**src/rtl/rsa_ctrl_pkg.sv**
```systemverilog
// Shared definitions for the RSA job controller: state encoding and the
// flag register address/values written to the RSA flag slave.
package rsa_ctrl_pkg;

    typedef enum logic [2:0] {
        S_IDLE = 3'd0,
        S_SET  = 3'd1,
        S_GAP  = 3'd2,
        S_POLL = 3'd3,
        S_CLR  = 3'd4,
        S_DONE = 3'd5
    } state_e;

    localparam logic       FLAG_ADDR = 1'b0;
    localparam logic [7:0] FLAG_SET  = 8'h01;
    localparam logic [7:0] FLAG_CLR  = 8'h00;

    // True in the states where the watchdog is allowed to run.
    function automatic logic wdog_active(input state_e s);
        logic act;
        case (s)
            S_SET, S_GAP, S_POLL: act = 1'b1;
            S_IDLE, S_CLR, S_DONE: act = 1'b0;
            default:              act = 1'b0;
        endcase
        return act;
    endfunction

endpackage

```
**src/rtl/rsa_job_ctrl_if.sv**
```systemverilog
// Avalon-MM link between the job controller (master) and the RSA flag
// slave. Read data is zero-latency: valid in the cycle waitrequest is low.
interface rsa_job_ctrl_if;
    logic       avm_address;
    logic       avm_read;
    logic       avm_write;
    logic [7:0] avm_writedata;
    logic [7:0] avm_readdata;
    logic       avm_waitrequest;

    modport master (
        output avm_address, avm_read, avm_write, avm_writedata,
        input  avm_readdata, avm_waitrequest
    );

    modport slave (
        input  avm_address, avm_read, avm_write, avm_writedata,
        output avm_readdata, avm_waitrequest
    );
endinterface

```
**src/rtl/rsa_job_wdog.sv**
```systemverilog
// Per-job watchdog for the RSA job controller. Only compiled when
// RSA_JOB_TIMEOUT_EN is defined. Counts clk cycles from 'start' and
// raises 'expired' once TIMEOUT_CYC cycles have elapsed; 'clear' parks it.
`ifdef RSA_JOB_TIMEOUT_EN
module rsa_job_wdog #(
    parameter int TIMEOUT_CYC = 1048576
) (
    input  logic clk,
    input  logic reset,
    input  logic start,
    input  logic clear,
    output logic expired
);
    localparam int CW = $clog2(TIMEOUT_CYC + 1);

    logic [CW-1:0] cnt_r;
    logic          run_r;
    logic          hit_s;

    assign hit_s   = (cnt_r == CW'(TIMEOUT_CYC));
    assign expired = run_r & hit_s;

    // Cycle counter: restarted on every start, saturates at the limit.
    always_ff @(posedge clk or posedge reset) begin
        if (reset) begin
            cnt_r <= '0;
            run_r <= 1'b0;
        end else if (clear) begin
            cnt_r <= '0;
            run_r <= 1'b0;
        end else if (start) begin
            cnt_r <= '0;
            run_r <= 1'b1;
        end else if (run_r && !hit_s) begin
            cnt_r <= cnt_r + CW'(1);
        end
    end
endmodule
`endif

```
**src/rtl/rsa_job_ctrl.sv**
```systemverilog
// RSA job controller: runs a batch of jobs by setting the RSA flag,
// polling it until the engine clears it, and counting completions.
// Optional per-job watchdog is enabled by defining RSA_JOB_TIMEOUT_EN.
module rsa_job_ctrl
    import rsa_ctrl_pkg::*;
#(
    parameter int POLL_GAP    = 16,
    parameter int TIMEOUT_CYC = 1048576
) (
    input  logic           clk,
    input  logic           reset,
    input  logic           cmd_valid,
    input  logic [15:0]    cmd_count,
    output logic           cmd_ready,
    input  logic           abort,
    output logic           busy,
    output logic           done,
    output logic           error,
    output logic [15:0]    jobs_done,
    rsa_job_ctrl_if.master avm
);
    state_e      state_r;
    logic [15:0] count_r;
    logic [15:0] jobs_done_r;
    logic [15:0] gap_cnt_r;
    logic        abort_r;
    logic        cmd_ready_r;
    logic        busy_r;
    logic        done_r;
    logic        error_r;
    logic        rd_r;
    logic        wr_r;
    logic        addr_r;
    logic [7:0]  wdata_r;

    logic        bus_ack_s;
    logic        abort_req_s;
    logic        stop_s;
    logic        in_wait_s;
    logic [15:0] next_jobs_s;
    logic        wdog_start_s;
    logic        wdog_clear_s;
    logic        wdog_expired_s;
    logic [6:0]  unused_rdata_s;

    assign cmd_ready         = cmd_ready_r;
    assign busy              = busy_r;
    assign done              = done_r;
    assign error             = error_r;
    assign jobs_done         = jobs_done_r;
    assign avm.avm_read      = rd_r;
    assign avm.avm_write     = wr_r;
    assign avm.avm_address   = addr_r;
    assign avm.avm_writedata = wdata_r;
    assign unused_rdata_s    = avm.avm_readdata[7:1];

    // Decode bus acceptance, pending stop requests and watchdog controls.
    always_comb begin
        bus_ack_s    = ~avm.avm_waitrequest;
        abort_req_s  = abort_r | abort;
        next_jobs_s  = jobs_done_r + 16'd1;
        wdog_start_s = 1'b0;
        in_wait_s    = 1'b0;
        wdog_clear_s = ~wdog_active(state_r);
        case (state_r)
            S_SET:         wdog_start_s = bus_ack_s;
            S_GAP, S_POLL: in_wait_s    = 1'b1;
            default:       in_wait_s    = 1'b0;
        endcase
        // A watchdog expiry only counts while waiting on the engine.
        stop_s = abort_req_s | (in_wait_s & wdog_expired_s);
    end

`ifdef RSA_JOB_TIMEOUT_EN
    rsa_job_wdog #(
        .TIMEOUT_CYC (TIMEOUT_CYC)
    ) u_wdog (
        .clk     (clk),
        .reset   (reset),
        .start   (wdog_start_s),
        .clear   (wdog_clear_s),
        .expired (wdog_expired_s)
    );
`else
    logic [33:0] unused_wdog_s;
    assign wdog_expired_s = 1'b0;
    assign unused_wdog_s  = {wdog_start_s, wdog_clear_s, 32'(TIMEOUT_CYC)};
`endif

    // Batch state machine; every output and bus strobe is a register here.
    always_ff @(posedge clk or posedge reset) begin
        if (reset) begin
            state_r     <= S_IDLE;
            count_r     <= 16'd0;
            jobs_done_r <= 16'd0;
            gap_cnt_r   <= 16'd0;
            abort_r     <= 1'b0;
            cmd_ready_r <= 1'b1;
            busy_r      <= 1'b0;
            done_r      <= 1'b0;
            error_r     <= 1'b0;
            rd_r        <= 1'b0;
            wr_r        <= 1'b0;
            addr_r      <= 1'b0;
            wdata_r     <= 8'h00;
        end else begin
            case (state_r)
                S_IDLE: begin
                    abort_r <= 1'b0;
                    if (cmd_valid) begin
                        count_r     <= cmd_count;
                        jobs_done_r <= 16'd0;
                        error_r     <= 1'b0;
                        cmd_ready_r <= 1'b0;
                        busy_r      <= 1'b1;
                        if (cmd_count == 16'd0) begin
                            state_r <= S_DONE;
                            done_r  <= 1'b1;
                        end else begin
                            state_r <= S_SET;
                            wr_r    <= 1'b1;
                            addr_r  <= FLAG_ADDR;
                            wdata_r <= FLAG_SET;
                        end
                    end
                end
                S_SET: begin
                    abort_r <= abort_req_s;
                    if (bus_ack_s) begin
                        if (abort_req_s) begin
                            // Back-to-back write: the clear follows the accepted set.
                            state_r <= S_CLR;
                            wdata_r <= FLAG_CLR;
                        end else if (POLL_GAP == 0) begin
                            state_r <= S_POLL;
                            wr_r    <= 1'b0;
                            rd_r    <= 1'b1;
                        end else begin
                            state_r   <= S_GAP;
                            wr_r      <= 1'b0;
                            gap_cnt_r <= 16'd0;
                        end
                    end
                end
                S_GAP: begin
                    abort_r <= abort_req_s;
                    if (stop_s) begin
                        state_r <= S_CLR;
                        wr_r    <= 1'b1;
                        addr_r  <= FLAG_ADDR;
                        wdata_r <= FLAG_CLR;
                    end else if (gap_cnt_r == 16'(POLL_GAP - 1)) begin
                        state_r <= S_POLL;
                        rd_r    <= 1'b1;
                        addr_r  <= FLAG_ADDR;
                    end else begin
                        gap_cnt_r <= gap_cnt_r + 16'd1;
                    end
                end
                S_POLL: begin
                    abort_r <= abort_req_s;
                    if (bus_ack_s) begin
                        rd_r <= 1'b0;
                        if (!avm.avm_readdata[0]) begin
                            jobs_done_r <= next_jobs_s;
                            if (next_jobs_s == count_r) begin
                                // Final completion beats a coincident stop request.
                                state_r <= S_DONE;
                                done_r  <= 1'b1;
                            end else if (stop_s) begin
                                state_r <= S_CLR;
                                wr_r    <= 1'b1;
                                wdata_r <= FLAG_CLR;
                            end else begin
                                state_r <= S_SET;
                                wr_r    <= 1'b1;
                                wdata_r <= FLAG_SET;
                            end
                        end else if (stop_s) begin
                            state_r <= S_CLR;
                            wr_r    <= 1'b1;
                            wdata_r <= FLAG_CLR;
                        end else if (POLL_GAP == 0) begin
                            rd_r <= 1'b1;
                        end else begin
                            state_r   <= S_GAP;
                            gap_cnt_r <= 16'd0;
                        end
                    end
                end
                S_CLR: begin
                    abort_r <= 1'b0;
                    if (bus_ack_s) begin
                        state_r <= S_DONE;
                        wr_r    <= 1'b0;
                        error_r <= 1'b1;
                        done_r  <= 1'b1;
                    end
                end
                S_DONE: begin
                    state_r     <= S_IDLE;
                    abort_r     <= 1'b0;
                    done_r      <= 1'b0;
                    busy_r      <= 1'b0;
                    cmd_ready_r <= 1'b1;
                end
                default: begin
                    state_r     <= S_IDLE;
                    abort_r     <= 1'b0;
                    done_r      <= 1'b0;
                    busy_r      <= 1'b0;
                    cmd_ready_r <= 1'b1;
                    rd_r        <= 1'b0;
                    wr_r        <= 1'b0;
                end
            endcase
        end
    end
endmodule
```
**src/flat_wrapper.sv**
```systemverilog
// flat-port wrapper written by rule: the top's interface ports become plain ports
module rsa_job_ctrl_flat import rsa_ctrl_pkg::*;
#(
    parameter int POLL_GAP    = 16,
    parameter int TIMEOUT_CYC = 1048576
)
  (clk, reset, cmd_valid, cmd_count, cmd_ready, abort, busy, done, error, jobs_done, avm_avm_address, avm_avm_read, avm_avm_write, avm_avm_writedata, avm_avm_readdata, avm_avm_waitrequest);
  rsa_job_ctrl_if avm_i ();
  input  logic clk;
  input  logic reset;
  input  logic cmd_valid;
  input  logic [15:0] cmd_count;
  output logic cmd_ready;
  input  logic abort;
  output logic busy;
  output logic done;
  output logic error;
  output logic [15:0] jobs_done;
  output wire logic [$bits(avm_i.avm_address)-1:0] avm_avm_address;
  output wire logic [$bits(avm_i.avm_read)-1:0] avm_avm_read;
  output wire logic [$bits(avm_i.avm_write)-1:0] avm_avm_write;
  output wire logic [$bits(avm_i.avm_writedata)-1:0] avm_avm_writedata;
  input wire logic [$bits(avm_i.avm_readdata)-1:0] avm_avm_readdata;
  input wire logic [$bits(avm_i.avm_waitrequest)-1:0] avm_avm_waitrequest;
  assign avm_avm_address = avm_i.avm_address;
  assign avm_avm_read = avm_i.avm_read;
  assign avm_avm_write = avm_i.avm_write;
  assign avm_avm_writedata = avm_i.avm_writedata;
  assign avm_i.avm_readdata = avm_avm_readdata;
  assign avm_i.avm_waitrequest = avm_avm_waitrequest;
  rsa_job_ctrl #(.POLL_GAP(POLL_GAP), .TIMEOUT_CYC(TIMEOUT_CYC)) u_core (.clk(clk), .reset(reset), .cmd_valid(cmd_valid), .cmd_count(cmd_count), .cmd_ready(cmd_ready), .abort(abort), .busy(busy), .done(done), .error(error), .jobs_done(jobs_done), .avm(avm_i));
endmodule
```
**config.mk**
```make
export PLATFORM = asap7
export DESIGN_NAME = rsa_job_ctrl_flat
export DESIGN_NICKNAME = d
export VERILOG_FILES = /design/src/rtl/rsa_ctrl_pkg.sv /design/src/rtl/rsa_job_ctrl_if.sv /design/src/rtl/rsa_job_wdog.sv /design/src/rtl/rsa_job_ctrl.sv /design/src/flat_wrapper.sv
export SDC_FILE = /design/constraint.sdc
export NUM_CORES = 1
export LEC_CHECK = 0
export ABC_AREA = 1
export BUFFER_PORTS_ARGS = -buffer_cell BUFx2_ASAP7_75t_R
export CAP_MARGIN = 20
export CORE_ASPECT_RATIO = 1.75
export CORE_UTILIZATION = 50
export CORNER = TC
export CTS_CLUSTER_DIAMETER = 40
export DETAILED_ROUTE_END_ITERATION = 10
export GPL_ROUTABILITY_DRIVEN = 1
export MAX_ROUTING_LAYER = M5
export PLACE_DENSITY = 0.75
export SYNTH_ARGS = -nofsm -noshare
export SYNTH_HDL_FRONTEND = slang
export SYNTH_HIERARCHICAL = 1
export SYNTH_MINIMUM_KEEP_SIZE = 0
export SYNTH_SLANG_ARGS = --single-unit
```
**constraint.sdc**
```tcl
# times in ps, capacitances in fF
create_clock -name clk -period 470 [get_ports clk]
set_input_delay 70.5 -clock clk [delete_from_list [all_inputs] [get_ports clk]]
set_output_delay 70.5 -clock clk [all_outputs]
set_load 1 [all_outputs]
```
**asap7_excerpts/config.mk**
```make
# From asap7/config.mk (excerpt)
# A value set with ?= is a default, which the design's own settings replace.
export DONT_USE_CELLS          = *x1p*_ASAP7* *xp*_ASAP7*
export DONT_USE_CELLS          += SDF* ICG*
export IO_PLACER_H             ?= M4
export IO_PLACER_V             ?= M5
export PLACE_DENSITY ?= 0.60
export MIN_ROUTING_LAYER       ?= M2
export MIN_CLK_ROUTING_LAYER   ?= M4
export MAX_ROUTING_LAYER       ?= M7
```
**asap7_excerpts/tech.lef**
```lef
# From asap7/lef/asap7_tech_1x_201209.lef (excerpt)
LAYER M2
  TYPE ROUTING ;
  DIRECTION HORIZONTAL ;
  WIDTH 0.018 ;
  PITCH 0.045 0.036 ;
END M2
LAYER M3
  TYPE ROUTING ;
  DIRECTION VERTICAL ;
  PITCH 0.036 ;
  WIDTH 0.018 ;
END M3
LAYER M4
  TYPE ROUTING ;
  DIRECTION HORIZONTAL ;
  PITCH 0.048 ;
  WIDTH 0.024 ;
END M4
LAYER M5
  TYPE ROUTING ;
  DIRECTION VERTICAL ;
  PITCH 0.048 ;
  WIDTH 0.024 ;
END M5
LAYER M6
  TYPE ROUTING ;
  DIRECTION HORIZONTAL ;
  PITCH 0.064 ;
  WIDTH 0.032 ;
END M6
LAYER M7
  TYPE ROUTING ;
  DIRECTION VERTICAL ;
  PITCH 0.064 ;
  WIDTH 0.032 ;
  TYPE ROUTING ;
  DIRECTION VERTICAL ;
END M7
# From asap7/lef/asap7sc7p5t_28_R_1x_220121a.lef (excerpt)
SITE asap7sc7p5t
  CLASS CORE ;
  SIZE 0.054 BY 0.270 ;
END asap7sc7p5t
```
**asap7_excerpts/setRC.tcl**
```tcl
# From asap7/setRC.tcl (excerpt)
# Resistance in kohm and capacitance in fF, per um of wire. Final timing uses extracted values instead.
set_layer_rc -layer M2 -resistance 4.62311E-02 -capacitance 1.84542E-01
set_layer_rc -layer M3 -resistance 3.63251E-02 -capacitance 1.53955E-01
set_layer_rc -layer M4 -resistance 2.03083E-02 -capacitance 1.89434E-01
set_layer_rc -layer M5 -resistance 1.93005E-02 -capacitance 1.71593E-01
set_layer_rc -layer M6 -resistance 1.18619E-02 -capacitance 1.76146E-01
set_layer_rc -layer M7 -resistance 1.25311E-02 -capacitance 1.47030E-01
set_wire_rc -signal -resistance 3.23151E-02 -capacitance 1.73323E-01
set_wire_rc -clock -resistance 5.13971E-02 -capacitance 1.44549E-01
```
**asap7_excerpts/cells.lib**
```liberty
/* Excerpt of the cell library that the flow read, with its values unchanged. It holds, for a
   selection of cell families, the type with the most instances after synthesis of the first run. It
   also covers part of the worst setup path after synthesis of the first run. Delay tables are given
   for some arcs of that path, cut to the rows and columns near its slews and loads. Of an arc's
   conditions, only those that set its delay on the path are kept. The other tables are samples, cut
   to their first index points. All files have the units and conditions of the first. Everything
   else is left out. */
/* asap7/lib/NLDM/asap7sc7p5t_INVBUF_RVT_TT_nldm_220122.lib.gz */
library (asap7sc7p5t_INVBUF_RVT_TT_nldm_211120) {
  delay_model : table_lookup;
  capacitive_load_unit (1,ff);
  leakage_power_unit : "1pW";
  time_unit : "1ps";
  voltage_unit : "1V";
  input_threshold_pct_fall : 50;
  input_threshold_pct_rise : 50;
  nom_temperature : 25;
  nom_voltage : 0.7;
  output_threshold_pct_fall : 50;
  output_threshold_pct_rise : 50;
  slew_lower_threshold_pct_fall : 10;
  slew_lower_threshold_pct_rise : 10;
  slew_upper_threshold_pct_fall : 90;
  slew_upper_threshold_pct_rise : 90;
  operating_conditions (PVT_0P7V_25C) {
    process : 1;
    temperature : 25;
    voltage : 0.7;
  }
  lu_table_template (delay_template_7x7_x1) {
    variable_1 : input_net_transition;
    variable_2 : total_output_net_capacitance;
  }
  cell (INVx1_ASAP7_75t_R) {
    area : 0.04374;
    leakage_power () {
      value : 51.1588;
    }
    pin (Y) {
      direction : output;
      function : "!A";
    }
    pin (A) {
      direction : input;
      capacitance : 0.619928;
    }
  }
  cell (INVx4_ASAP7_75t_R) {
    area : 0.08748;
    pin (Y) {
      direction : output;
      function : "!A";
      timing () {
        related_pin : "A";
        timing_sense : negative_unate;
        timing_type : combinational;
        cell_fall (delay_template_7x7_x1) {
          index_1 ("10, 20, 40, 80");
          index_2 ("5.76, 11.52, 23.04");
          values ( \
            "9.92727, 14.6436, 24.0479", \
            "13.0611, 18.2537, 27.7135", \
            "17.405, 24.3913, 34.9901", \
            "23.0462, 32.7445, 46.9008" \
          );
        }
      }
    }
    pin (A) {
      direction : input;
      capacitance : 2.33645;
    }
  }
}
/* asap7/lib/NLDM/asap7sc7p5t_OA_RVT_TT_nldm_211120.lib.gz */
library (asap7sc7p5t_OA_RVT_TT_nldm_211120) {
  lu_table_template (delay_template_7x7_x1) {
    variable_1 : input_net_transition;
    variable_2 : total_output_net_capacitance;
  }
  cell (OAI21x1_ASAP7_75t_R) {
    area : 0.11664;
    pin (Y) {
      direction : output;
      function : "(!A1 * !A2) + (!B)";
      timing () {
        related_pin : "A2";
        timing_sense : negative_unate;
        timing_type : combinational;
        cell_rise (delay_template_7x7_x1) {
          index_1 ("20, 40");
          index_2 ("2.88, 5.76, 11.52");
          values ( \
            "22.8561, 34.0502, 56.3046", \
            "27.9083, 39.3948, 61.8334" \
          );
        }
      }
    }
    pin (A1) {
      direction : input;
      capacitance : 1.1124;
    }
    pin (A2) {
      direction : input;
      capacitance : 0.952497;
    }
    pin (B) {
      direction : input;
      capacitance : 1.25069;
    }
  }
}
/* asap7/lib/NLDM/asap7sc7p5t_SEQ_RVT_TT_nldm_220123.lib */
library (asap7sc7p5t_SEQ_RVT_TT_nldm_220123) {
  power_lut_template (passive_power_template_7x1) {
    variable_1 : input_transition_time;
  }
  cell (DFFASRHQNx1_ASAP7_75t_R) {
    area : 0.37908;
    leakage_power () {
      value : 288.555;
    }
    pin (QN) {
      direction : output;
      function : "IQN";
    }
    pin (CLK) {
      direction : input;
      capacitance : 0.462899;
      internal_power () {
        when : "(!D * !RESETN * !SETN * !QN)";
        rise_power (passive_power_template_7x1) {
          index_1 ("5, 10, 20");
          values ( \
            "0.267014, 0.264108, 0.259228" \
          );
        }
      }
    }
    pin (D) {
      direction : input;
      capacitance : 0.561679;
    }
    pin (RESETN) {
      direction : input;
      capacitance : 0.73979;
    }
    pin (SETN) {
      direction : input;
      capacitance : 1.07945;
    }
    ff (IQN,IQNN) {
      clear : "!SETN";
      clocked_on : "CLK";
      next_state : "!D";
      preset : "!RESETN";
    }
  }
}
/* asap7/lib/NLDM/asap7sc7p5t_SIMPLE_RVT_TT_nldm_211120.lib.gz */
library (asap7sc7p5t_SIMPLE_RVT_TT_nldm_211120) {
  lu_table_template (delay_template_7x7_x1) {
    variable_1 : input_net_transition;
    variable_2 : total_output_net_capacitance;
  }
  cell (NAND3x1_ASAP7_75t_R) {
    area : 0.16038;
    pin (Y) {
      direction : output;
      function : "(!A) + (!B) + (!C)";
      timing () {
        related_pin : "A";
        timing_sense : negative_unate;
        timing_type : combinational;
        cell_fall (delay_template_7x7_x1) {
          index_1 ("5, 10, 20, 40");
          index_2 ("1.44, 2.88, 5.76");
          values ( \
            "9.10444, 13.1814, 21.2321", \
            "10.5822, 14.6369, 22.7354", \
            "13.2876, 17.7969, 25.8329", \
            "16.8545, 22.8364, 32.2364" \
          );
        }
      }
    }
    pin (A) {
      direction : input;
      capacitance : 1.29358;
    }
    pin (B) {
      direction : input;
      capacitance : 1.26033;
    }
    pin (C) {
      direction : input;
      capacitance : 1.208;
    }
  }
  cell (NOR2x1_ASAP7_75t_R) {
    area : 0.08748;
    leakage_power () {
      value : 82.0628;
    }
    pin (Y) {
      direction : output;
      function : "(!A * !B)";
      timing () {
        related_pin : "A";
        timing_sense : negative_unate;
        timing_type : combinational;
        cell_rise (delay_template_7x7_x1) {
          index_1 ("5, 10, 20");
          index_2 ("0.72, 1.44, 2.88");
          values ( \
            "9.49606, 12.3667, 18.0219", \
            "11.0345, 13.9278, 19.6124", \
            "13.4771, 16.6966, 22.4117" \
          );
        }
      }
    }
    pin (A) {
      direction : input;
      capacitance : 1.00136;
    }
    pin (B) {
      direction : input;
      capacitance : 1.01718;
    }
  }
  cell (XNOR2x1_ASAP7_75t_R) {
    area : 0.17496;
    pin (Y) {
      direction : output;
      function : "(A * B) + (!A * !B)";
      timing () {
        related_pin : "B";
        timing_sense : positive_unate;
        timing_type : combinational;
        when : "A";
        cell_rise (delay_template_7x7_x1) {
          index_1 ("10, 20, 40");
          index_2 ("0.72, 1.44, 2.88");
          values ( \
            "20.511, 22.589, 26.14", \
            "22.8288, 24.8575, 28.4191", \
            "26.5616, 28.6793, 32.3506" \
          );
        }
      }
    }
    pin (A) {
      direction : input;
      capacitance : 1.51956;
    }
    pin (B) {
      direction : input;
      capacitance : 1.51635;
    }
  }
}
```
# Word level (Yosys, flattened, before mapping)
# Cells that the tools add are included.
# word_totals
word_cells,127
regBits,67
out_inout_bits,31
# op_classes
n_eq_ne,22
bitwise_logic,5
n_mux,63
addsub,2
n_reduce_logical,22
# op_table
operator,count
$mux 16,9
$mux 8,7
$pmux 16 s3,1
$mux 3,11
$add 16x1->16 const B,2
$pmux 16 s2,1
$pmux 8 s4,1
$mux 1,25
$ne 2x2->1 const B,10
$eq 16x16->1,1
$eq 16x4->1 const B,1
$logic_not 16->1,1
$pmux 3 s5,1
$reduce_and 4->1,3
$reduce_and 6->1,2
$pmux 1 s2,4
$reduce_and 8->1,1
$reduce_or 4->1,2
$reduce_and 7->1,1
$eq 3x2->1 const B,2
$eq 3x3->1 const B,2
$ne 2x1->1 const B,3
$pmux 1 s6,1
$reduce_bool 2->1,3
15 further kinds,19

# Longest topological paths before layout
# Gate-level depths: netlist of the first run.
# logic_depth
depth_word,6
ltp_mapped,15

# Worst setup path before layout of the first run
# No wires, ideal clock.
# synth_path
kind,register -> register
from,"register u_core.jobs_done_r[1], in the netlist u_core/jobs_done[1]"
to,"register u_core.wdata_r[1], in the netlist u_core/avm.avm_writedata[1]"
arrival_time_ps,342.6
required_ps,441.9
setup_slack_ps,99.3
synth_period_minus_slack_ps,370.7
path_stages_with_launch,12
cell_sequence,DFFASRHQNx1 -> NOR2x2 -> NAND3x1 -> NOR2x2 -> XOR2x2 -> XNOR2x1 -> NAND2x1 -> NOR2x1 -> NAND3x1 -> OAI21x1 -> INVx4 -> AOI21x1
# synth_between
elab_chain_len,4
# synth_lines
item,line_no,text
start: declaration,rsa_job_ctrl.sv:24,logic [15:0] jobs_done_r;
start signal: assignment,rsa_job_ctrl.sv:165,jobs_done_r <= next_jobs_s;
$add 16x1->16,rsa_job_ctrl.sv:61,next_jobs_s = jobs_done_r + 16'd1;
$eq 16x16->1,rsa_job_ctrl.sv:166,if (next_jobs_s == count_r) begin
$ne 3x3->1 (no source line),-,
$reduce_and 6->1 (no source line),-,
end signal: assignment,rsa_job_ctrl.sv:173,wdata_r <= FLAG_CLR;
end signal: assignment,rsa_job_ctrl.sv:177,wdata_r <= FLAG_SET;
end signal: assignment,rsa_job_ctrl.sv:182,wdata_r <= FLAG_CLR;
end: declaration,rsa_job_ctrl.sv:34,logic [7:0] wdata_r;
# No other way between the ends.
# A chain may end at the register's enable or synchronous reset.

# Final worst setup path of the first run
# layout_path
from,"register u_core.jobs_done_r[1], in the netlist u_core/jobs_done[1]"
to,"register u_core.wdata_r[6], in the netlist u_core/avm.avm_writedata[6]"
# The elaborated chain is that of the path after synthesis.

# Use of the excerpt's cells after synthesis of the first run
# synth_cell_usage
cell_type,count,total_area_um2
INVx1,86,3.762
NOR2x1,69,6.036
DFFASRHQNx1,66,25.019
NAND3x1,14,2.245
OAI21x1,13,1.516
XNOR2x1,1,0.175
INVx4,1,0.087
other types (26),238,25.092
all cells,488,63.933

# Worst setup path after synthesis of the first run, arc by arc
# No wires, ideal clock.
# synth_launch
kind,register -> register
launch_clk_at_ps,0.0
# synth_arcs
cell_type,arc,edge_in_out,input_slew_ps,fanout,load_fF,cell_delay_ps,t_out_ps
DFFASRHQNx1,CLK to QN,rise to rise,0.0,4,4.17,69.6,69.6
NOR2x2,B to Y,rise to fall,50.0,7,8.34,33.5,103.1
NAND3x1,A to Y,fall to rise,38.9,4,6.72,46.3,149.5
NOR2x2,B to Y,rise to fall,71.8,4,3.94,28.0,177.5
XOR2x2,A to Y,fall to rise,30.1,3,2.96,43.7,221.1
XNOR2x1,B to Y,rise to rise,19.6,1,0.99,23.5,244.6
NAND2x1,A to Y,rise to fall,24.6,1,1.00,12.3,256.9
NOR2x1,A to Y,fall to rise,11.8,1,1.29,13.8,270.7
NAND3x1,A to Y,rise to fall,16.6,3,2.45,15.4,286.2
OAI21x1,A2 to Y,fall to rise,21.7,2,3.35,25.1,311.3
INVx4,A to Y,rise to fall,37.3,7,6.74,18.0,329.3
AOI21x1,A2 to Y,fall to rise,19.9,1,0.56,13.4,342.6
# synth_path_end
arrival_time_ps,342.6
required_ps,441.9
setup_slack_ps,99.3

==> results of run 1 <==
cell usage after synthesis (4+ instances only):
library cell  count  area share
AO22x1            9       0.018
NOR3x1            8       0.020
AND5x1            4      0.0073
NAND3x1          14       0.035
INVx2             4      0.0036
NOR2x2            6       0.014
DFFASRHQNx1      66        0.39
OA21x2            4      0.0064
BUFx2            10       0.011
AO21x1           39       0.053
XOR2x2           15       0.038
AND2x2           15       0.021
OR4x1             4      0.0064
AO32x1            8       0.015
OR3x1             5      0.0068
INVx1            86       0.059
NOR2x1           69       0.094
AND3x1           25       0.034
XNOR2x2           4       0.010
AOI21x1          29       0.053
NAND2x1          35       0.048
OAI21x1          13       0.024
cell type report:
cell class,count,area [um^2]
Fill cell,724,51.0
Multi-Input combinational cell,318,33.9
Sequential cell,66,25.0
Inverter,91,4.10
Timing Repair Buffer,55,4.07
Tap cell,110,3.21
Tie cell,67,2.93
Clock buffer,14,1.65
Clock inverter,1,0.0729
power by group through the flow:
stage               clock network (mW)  registers [mW]  logic, mW
floorplan                            0           0.208      0.296
global placement                     0           0.215      0.326
detailed placement                   0           0.216      0.330
CTS                              0.122           0.212      0.331
global route                     0.128           0.215      0.346
finish                           0.122           0.212      0.331
worst min path at each step:
stage	slack, ps	start	cells after the start	to
detailed placement	56	u_core/avm.avm_writedata[1]	1	u_core/avm.avm_writedata[1]
global route	24	cmd_count[10]	2	u_core/count_r[10]
CTS	27	cmd_count[10]	2	u_core/count_r[10]
global placement	55	u_core/avm.avm_writedata[5]	1	u_core/avm.avm_writedata[5]
floorplan	54	u_core/avm.avm_writedata[1]	1	u_core/avm.avm_writedata[1]
finish	28	cmd_count[10]	2	u_core/count_r[10]
metal layers:
metal / up-vias / GRT usage / part of all wire
M1: 1737 / - / -
M2: 2472 / 0.160 / 0.32
M4: 44 / 0.0170 / 0.045
M7: - / - / 0
M6: 0 / - / 0
M3: 185 / 0.215 / 0.59
M5: 0 / 0.0303 / 0.044
critical path: stages, from the launching register on:
cell and delay, ps:
DFFASRHQNx1 79, NOR2x2 36, NAND3x1 54, NOR2x2 32, XOR2x2 47, XNOR2x1 24
NAND2x1 13, NOR2x1 14, NAND3x1 19, OAI21x1 28, INVx4 19, AOI21x1 15
cell families after synthesis:
kind of cell	after synthesis	synth area share
buffers and inverters	102	0.0775
DFF	66	0.391
xor gates and xnor gates	21	0.0531
and+or+nand+nor	193	0.304
other	2	0.00137
AOI/OAI and AO/OA	104	0.173
state kept, by name, indices dropped and copies added (netlist names), 3 cells and up:
| signal | flops |
|---|---|
| u_core/jobs_done | 16 |
| u_core/count_r | 16 |
| u_core/gap_cnt_r | 16 |
| u_core/avm.avm_writedata | 8 |
| u_core/state_r | 3 |
metrics by stage:
stage	setup slack, ps	instances	hold slack (ps)	utilization
global placement	67.3	707	55.4	0.581
CTS	65.2	722	26.5	0.595
global route	49.2	722	23.8	0.595
floorplan	99.3	553	53.6	-
detailed placement	64.5	707	55.5	0.581
finish	63.8	722	27.9	0.595
==> reports/metrics.yaml, run 1 <==
clkTransAtPathRegs_ps: 22
area_growth_pct: 17.2
max_freq_mhz: 2460
setup_viol_count_final: 0
wl_per_cell_um: 1.74
yosys_warnings: 33
path_max_fanout: 7
arrival_ps: 449
grt_setup_unrepaired: "no"
fp.coreArea_um2: 126
reg2reg_depth: 11
start_kind: "flip-flop"
io-pin-count: 60
layout-drive-gt1-share: 0.211
ys_ff_latch: 66
root_buffer: "BUFx4"
vias_per_cell: 6.15
dr_total_vias: 4438
cts.sink_count: 66
startpoint: "u_core/jobs_done[1]"
leakagePower_nw: 50.5
power_density_nw_per_um2: 8870
total_power_mw: 0.664
die_area_um2: 179
worstMarginPinSlew_ps: 171
dpl_cell_area_um2: 73.2
stdcell_area_um2: 74.9
numCtsBuffers: 9
post-dp-hpwl_um: 1010
ir_drop_v: 0.00216
skew_ps: 4.40
cp-end-kind: "flip-flop"
postRouteAntennaNets: 0
drv_cap: 0
grt_usage: 0.115
yosysUniqueCellTypes: 33
rr_startpoint: "u_core/jobs_done[1]"
routabilityCongestion: 0.640
wl_m3_um: 739
grt_pass1_wl_um: 1990
avgSynthCellArea_um2: 0.131
internal-power_mw: 0.376
cts_max_path_buffers: 2
start_util: 0.508
portBuffers: 51
clk_latency_ps: 62
post-cts-setup-buffer-count: 0
cts_tree: "done"
grt_max_degree: 38
finalSetupTns_ps: 0
final_common_cell: "INVx1"
r2r_slack_ps: 64
endpoint: "u_core/avm.avm_writedata[6]"
p_sw_mw: 0.288
grt_overflow: 0
netlist_area_um2: 63.9
rows: 55
slew_headroom: 0.465
wl_m2_um: 401
drt_first_pass_iters: 3
seq_area_frac_synth: 0.391
worstPathRequired_ps: 513
finalMaxSlewViolations: 0
reg2reg_to: "u_core/avm.avm_writedata[6]"
period_needed_ps: 406
ys.flop_type: "DFFASRHQNx1"
hold_viol_final: 0
drt_iter0_drc: 61
wl_m4_um: 56
n_antenna_cell: 0
syn_inst: 488
worst-setup-path-type: "reg2reg"
wirelength_um: 1250
fin_crit_sh: 0.864
comb_power_share: 0.498
layout_common_cells: "INVx1 (85), NOR2x1 (69), DFFASRHQNx1 (66), TIEHIx1 (66), BUFx2 (53)"
hold_buffers: 0
grt_pass1_vias: 4420
status: "finished, final reports clean"
die_w_um: 10.5
nets: 637
pwr-share-seq: 0.319
swShare: 0.434
cts_resized: 0
die_h_um: 17.0
holdCritPathClass: "in2reg"
clkPwrFrac: 0.183
synthArstFlopShare: 1.00
cts_max_level: 3
drc: 0
(Power assumes the default switching activity.)
==> run 2: changes to the inputs <==
--- a/config.mk
+++ b/config.mk
@@ -16,6 +16,8 @@
 export GPL_ROUTABILITY_DRIVEN = 1
 export MAX_ROUTING_LAYER = M5
 export PLACE_DENSITY = 0.75
+export REMOVE_ABC_BUFFERS = 1
+export SKIP_CTS_REPAIR_TIMING = 1
 export SYNTH_ARGS = -nofsm -noshare
 export SYNTH_HDL_FRONTEND = slang
 export SYNTH_HIERARCHICAL = 1
==> reports/metrics.yaml, run 2 (synthesized netlist as in run 1, its figures left out) <==
leakagePower_nw: 51.0
layout_common_cells: "INVx1 (85), NOR2x1 (69), DFFASRHQNx1 (66), TIEHIx1 (66), BUFx2 (51)"
fp.coreArea_um2: 126
skew_ps: 4.23
wirelength_um: 1300
final_common_cell: "INVx1"
slew_headroom: 0.356
holdPathStages: 2
drt_iter0_drc: 96
clk_latency_ps: 64
reg2reg_depth: 11
n_antenna_cell: 0
cts.sink_count: 66
clkPwrFrac: 0.193
finalMaxSlewViolations: 0
internal-power_mw: 0.377
drt_first_pass_iters: 4
power_density_nw_per_um2: 9020
hold_viol_final: 0
r2r_slack_ps: 68
cp-end-kind: "flip-flop"
reg2reg_to: "u_core/avm.avm_writedata[0]"
area_growth_pct: 17.7
cts_max_level: 3
worstMarginPinSlew_ps: 206
grt_usage: 0.121
holdWs_ps: 25.8
io-pin-count: 60
wl_per_cell_um: 1.80
comb_power_share: 0.499
finalSetupTns_ps: 0
grt_max_degree: 46
critPathMostFrequentCell: "NOR2x2"
fin_crit_sh: 0.855
routabilityCongestion: 0.659
path_max_fanout: 7
worstPathRequired_ps: 516
rr_startpoint: "u_core/jobs_done[1]"
cts_tree: "done"
grt_overflow: 0
postRouteAntennaNets: 0
max_freq_mhz: 2490
hold_end: "u_core/count_r[10]"
arrival_ps: 448
vias_per_cell: 6.18
period_needed_ps: 402
fill_cells: 707
grt_pass1_vias: 4425
start_util: 0.508
critPathSlowestCell: "DFFASRHQNx1"
die_w_um: 10.5
die_h_um: 17.0
ir_drop_v: 0.00228
cts_max_path_buffers: 2
p_sw_mw: 0.302
start_kind: "flip-flop"
worst-setup-path-type: "reg2reg"
rows: 55
setup_viol_count_final: 0
pwr-share-seq: 0.308
post-dp-hpwl_um: 1050
grt_setup_unrepaired: "no"
crit_path_max_incr_delay_ps: 79
die_area_um2: 179
hp-start: "cmd_count[10]"
fin_util: 0.597
drv_cap: 0
stdcell_area_um2: 75.2
dr_total_vias: 4472
layout_setup_ws_ps: 68.0
portBuffers: 51
dpl_cell_area_um2: 73.3
nets: 638
swShare: 0.444
drc: 0
holdCritPathClass: "in2reg"
layout-drive-gt1-share: 0.213
dpl_worst_slack_ps: 66.2
grt_pass1_wl_um: 2090
numCtsBuffers: 9
clkTransAtPathRegs_ps: 24
status: "finished, final reports clean"
worstPathCellList: "NOR2x2, NAND3x1, NOR2x2, XOR2x2, XOR2x2, NOR2x1, NAND2x1, NOR2x1, NAND3x1, AOI21x1, NOR2x2"
root_buffer: "BUFx4"
[run 2: cell types whose count changed in the layout (fill, tap and decap cells not counted)]
cell / before / now
INVx6: 0 / 1
INVx5: 0 / 1
BUFx6f: 0 / 1
INVx4: 1 / 2
BUFx2: 53 / 51
[run 2: critical path: cells and delay by family, from the launching register on]
family	cells	cell delay, ps
xor gates and xnor gates	2	81
DFF	1	79
AOI/OAI and AO/OA	1	20
and+or+nand+nor	8	199
[run 2: worst max-delay path by stage]
stage	start	end	slack [ps]	depth (start not counted)
global placement	u_core/jobs_done[1]	u_core/avm.avm_writedata[7]	69	11
floorplan	u_core/jobs_done[0]	u_core/avm.avm_writedata[1]	80	11
detailed placement	u_core/jobs_done[1]	u_core/avm.avm_writedata[7]	66	11
global route	u_core/jobs_done[1]	u_core/avm.avm_writedata[0]	52	12
CTS	u_core/jobs_done[1]	u_core/avm.avm_writedata[0]	67	11
finish	u_core/jobs_done[1]	u_core/avm.avm_writedata[0]	68	11
[run 2: layer usage]
layer | track usage | wire [um]
M2 | 0.161 | 399
M3 | 0.233 | 793
M4 | 0.0173 | 62
M5 | 0.0291 | 45
M6 | - | 0
M7 | - | 0
[run 2: final cells by class]
type / count / area, um^2 / share of cell area
sequential: 66 / 25.0 / 0.333
tap: 110 / 3.21 / 0.0426
clock buffer: 12 / 1.50 / 0.0200
multi-input combinational: 318 / 33.9 / 0.450
inverter: 91 / 4.10 / 0.0545
clock inverter: 4 / 0.379 / 0.00504
tie: 67 / 2.93 / 0.0390
timing repair buffer: 56 / 4.21 / 0.0560
[run 2: power by group through the flow]
stage	logic (mW)	registers (mW)	clock network (mW)
after floorplan	0.281	0.213	0
after global placement	0.333	0.212	0
after detailed placement	0.336	0.213	0
after CTS	0.338	0.210	0.131
after global routing	0.354	0.212	0.136
final	0.339	0.209	0.131
[run 2: metrics by stage]
step / power, mW / instances
2_1_floorplan: 0.494 / 542
3_3_place_gp: 0.545 / 708
3_5_place_dp: 0.550 / 708
4_1_cts: 0.679 / 724
5_1_grt: 0.702 / 724
6_report: 0.679 / 724
==> run 3: changes to the inputs <==
--- a/config.mk
+++ b/config.mk
@@ -20,6 +20,4 @@
 export SKIP_CTS_REPAIR_TIMING = 1
 export SYNTH_ARGS = -nofsm -noshare
 export SYNTH_HDL_FRONTEND = slang
-export SYNTH_HIERARCHICAL = 1
-export SYNTH_MINIMUM_KEEP_SIZE = 0
 export SYNTH_SLANG_ARGS = --single-unit
==> reports/metrics.yaml, run 3 <==
synth_area_leader_cell: "DFFASRHQNx1"
grt_use_m3: 0.222
postRouteAntennaNets: 0
yosys.area.top_type_share: 0.384
io-pin-count: 60
hold_end: "u_core.count_r[0]"
dpl_worst_slack_ps: 32.7
yosysUniqueCellTypes: 35
worst-setup-path-type: "reg2reg"
grt_overflow: 0
post-dp-hpwl_um: 1060
slew_headroom: 0.430
rr_startpoint: "u_core.jobs_done[2]"
n_antenna_cell: 0
start_util: 0.511
ys.flop_type: "DFFASRHQNx1"
synthArstFlopShare: 1.00
grt-busiest-layer: "M3"
fp.coreArea_um2: 128
clkTransAtPathRegs_ps: 23
layout-drive-gt1-share: 0.183
die_area_um2: 182
path_max_fanout: 7
area_growth_pct: 16.4
dr_total_vias: 4621
stdcell_area_um2: 75.9
die_w_um: 10.6
fin_crit_sh: 0.934
fill_cells: 726
hp-start: "cmd_count[0]"
holdPathStages: 2
cts.sink_count: 66
wl_per_cell_um: 1.76
period_needed_ps: 439
dpl_cell_area_um2: 74.3
ir_drop_v: 0.00331
worstPathRequired_ps: 512
syn_inst: 503
grt_pass1_vias: 4624
setup_viol_count_final: 0
final_common_cell: "INVx1"
grt_max_degree: 42
drt_first_pass_iters: 4
finalMaxSlewViolations: 0
reg2reg_to: "u_core.avm.avm_writedata[5]"
drv_cap: 0
yosys-top-cells-area: "DFFASRHQNx1 (38%), NOR2x1 (7.8%), INVx1 (6.4%)"
grt_usage: 0.118
grt_pass1_wl_um: 2140
status: "finished, final reports clean"
fin_util: 0.595
use_m4: 0.0144
yosysMostFrequentCell: "INVx1"
rows: 55
layout_setup_ws_ps: 30.9
nets: 653
vias_per_cell: 6.25
leakagePower_nw: 51.3
grt_setup_unrepaired: "no"
max_freq_mhz: 2280
root_buffer: "BUFx4"
portBuffers: 51
avgSynthCellArea_um2: 0.130
holdCritPathClass: "in2reg"
seq_area_frac_synth: 0.384
worstMarginPinSlew_ps: 182
drt_iter0_drc: 126
clk_latency_ps: 63
yosys_warnings: 1
skew_ps: 5.13
numCtsBuffers: 9
ys_ff_latch: 66
routabilityCongestion: 0.594
layout_common_cells: "INVx1 (95), DFFASRHQNx1 (66), TIEHIx1 (66)"
die_h_um: 17.1
grtUsagem2: 0.167
r2r_slack_ps: 31
arrival_ps: 482
netlist_area_um2: 65.2
cp-end-kind: "flip-flop"
cts_tree: "done"
wirelength_um: 1300
yosys-top-cells-count: "INVx1 (96), DFFASRHQNx1 (66), NOR2x1 (58), NAND2x1 (45), AO21x1 (34)"
drc: 0
hold_viol_final: 0
cts_max_level: 3
power_density_nw_per_um2: 8690
reg2reg_depth: 14
finalSetupTns_ps: 0
cts_max_path_buffers: 2
start_kind: "flip-flop"
==> run 3: worst max path at each step <==
stage,start,to,slack (ps),cells after the start
2_1_floorplan,u_core.jobs_done[0],u_core.avm.avm_writedata[1],50,13
3_3_place_gp,u_core.jobs_done[2],u_core.avm.avm_writedata[3],38,14
3_5_place_dp,u_core.jobs_done[2],u_core.avm.avm_writedata[5],33,14
4_1_cts,u_core.jobs_done[2],u_core.avm.avm_writedata[5],31,14
5_1_grt,u_core.jobs_done[2],u_core.avm.avm_writedata[5],15,14
6_report,u_core.jobs_done[2],u_core.avm.avm_writedata[5],31,14
==> run 3: worst max-delay path, stage by stage (launching register included) <==
cell         delay (ps)
DFFASRHQNx1          96
NOR2x1               44
NAND2x2              26
NOR2x2               27
NAND2x1              33
INVx1                23
OAI21x1              18
NAND2x1              12
NOR2x1               13
NAND2x1              15
NOR2x2               11
NAND2x1              13
OAI21x1              30
NOR2x2               33
AOI21x1              19
==> run 3: power breakdown <==
| group | total, mW | internal [mW] | switching, mW |
|---|---|---|---|
| Combinational | 0.341 | 0.134 | 0.207 |
| Clock | 0.117 | 0.0557 | 0.0608 |
| Sequential | 0.202 | 0.173 | 0.0290 |
| Total | 0.660 | 0.363 | 0.297 |
==> run 3: cell type report <==
| type | instances | area [um^2] | share of cell area |
|---|---|---|---|
| multi-input cells | 326 | 34.5 | 0.454 |
| clock inverters | 4 | 0.292 | 0.00384 |
| well taps | 110 | 3.21 | 0.0423 |
| clock buffers | 12 | 1.37 | 0.0181 |
| inverters | 97 | 4.36 | 0.0574 |
| flip-flops and latches | 66 | 25.0 | 0.330 |
| tie cells | 67 | 2.93 | 0.0386 |
| repair buffers | 57 | 4.24 | 0.0559 |
==> run 3: through the flow <==
stage | instances | total power [mW] | hold slack (ps)
final | 739 | 0.660 | 27.8
after global routing | 739 | 0.686 | 24.7
after CTS | 739 | 0.661 | 26.8
after detailed placement | 723 | 0.546 | 55.5
after global placement | 723 | 0.539 | 55.6
after floorplan | 556 | 0.488 | 53.6
==> run 3: logic make-up (layout without fill, tap and decap cells) <==
family	Yosys count	in the layout	share of synthesized area
and+or+nand+nor	202	202	0.313
xor gates and xnor gates	12	12	0.0297
other	2	67	0.00134
DFF	66	66	0.384
buffers and inverters	109	170	0.0859
AOI/OAI and AO/OA	112	112	0.186
==> run 3: per-layer routing <==
| metal | share of wire | wire [um] | up-vias |
|---|---|---|---|
| M1 | - | - | 1811 |
| M3 | 0.60 | 788 | 196 |
| M2 | 0.31 | 408 | 2573 |
| M4 | 0.054 | 71 | 41 |
| M7 | 0 | 0 | - |
| M6 | 0 | 0 | 0 |
| M5 | 0.028 | 36 | 0 |
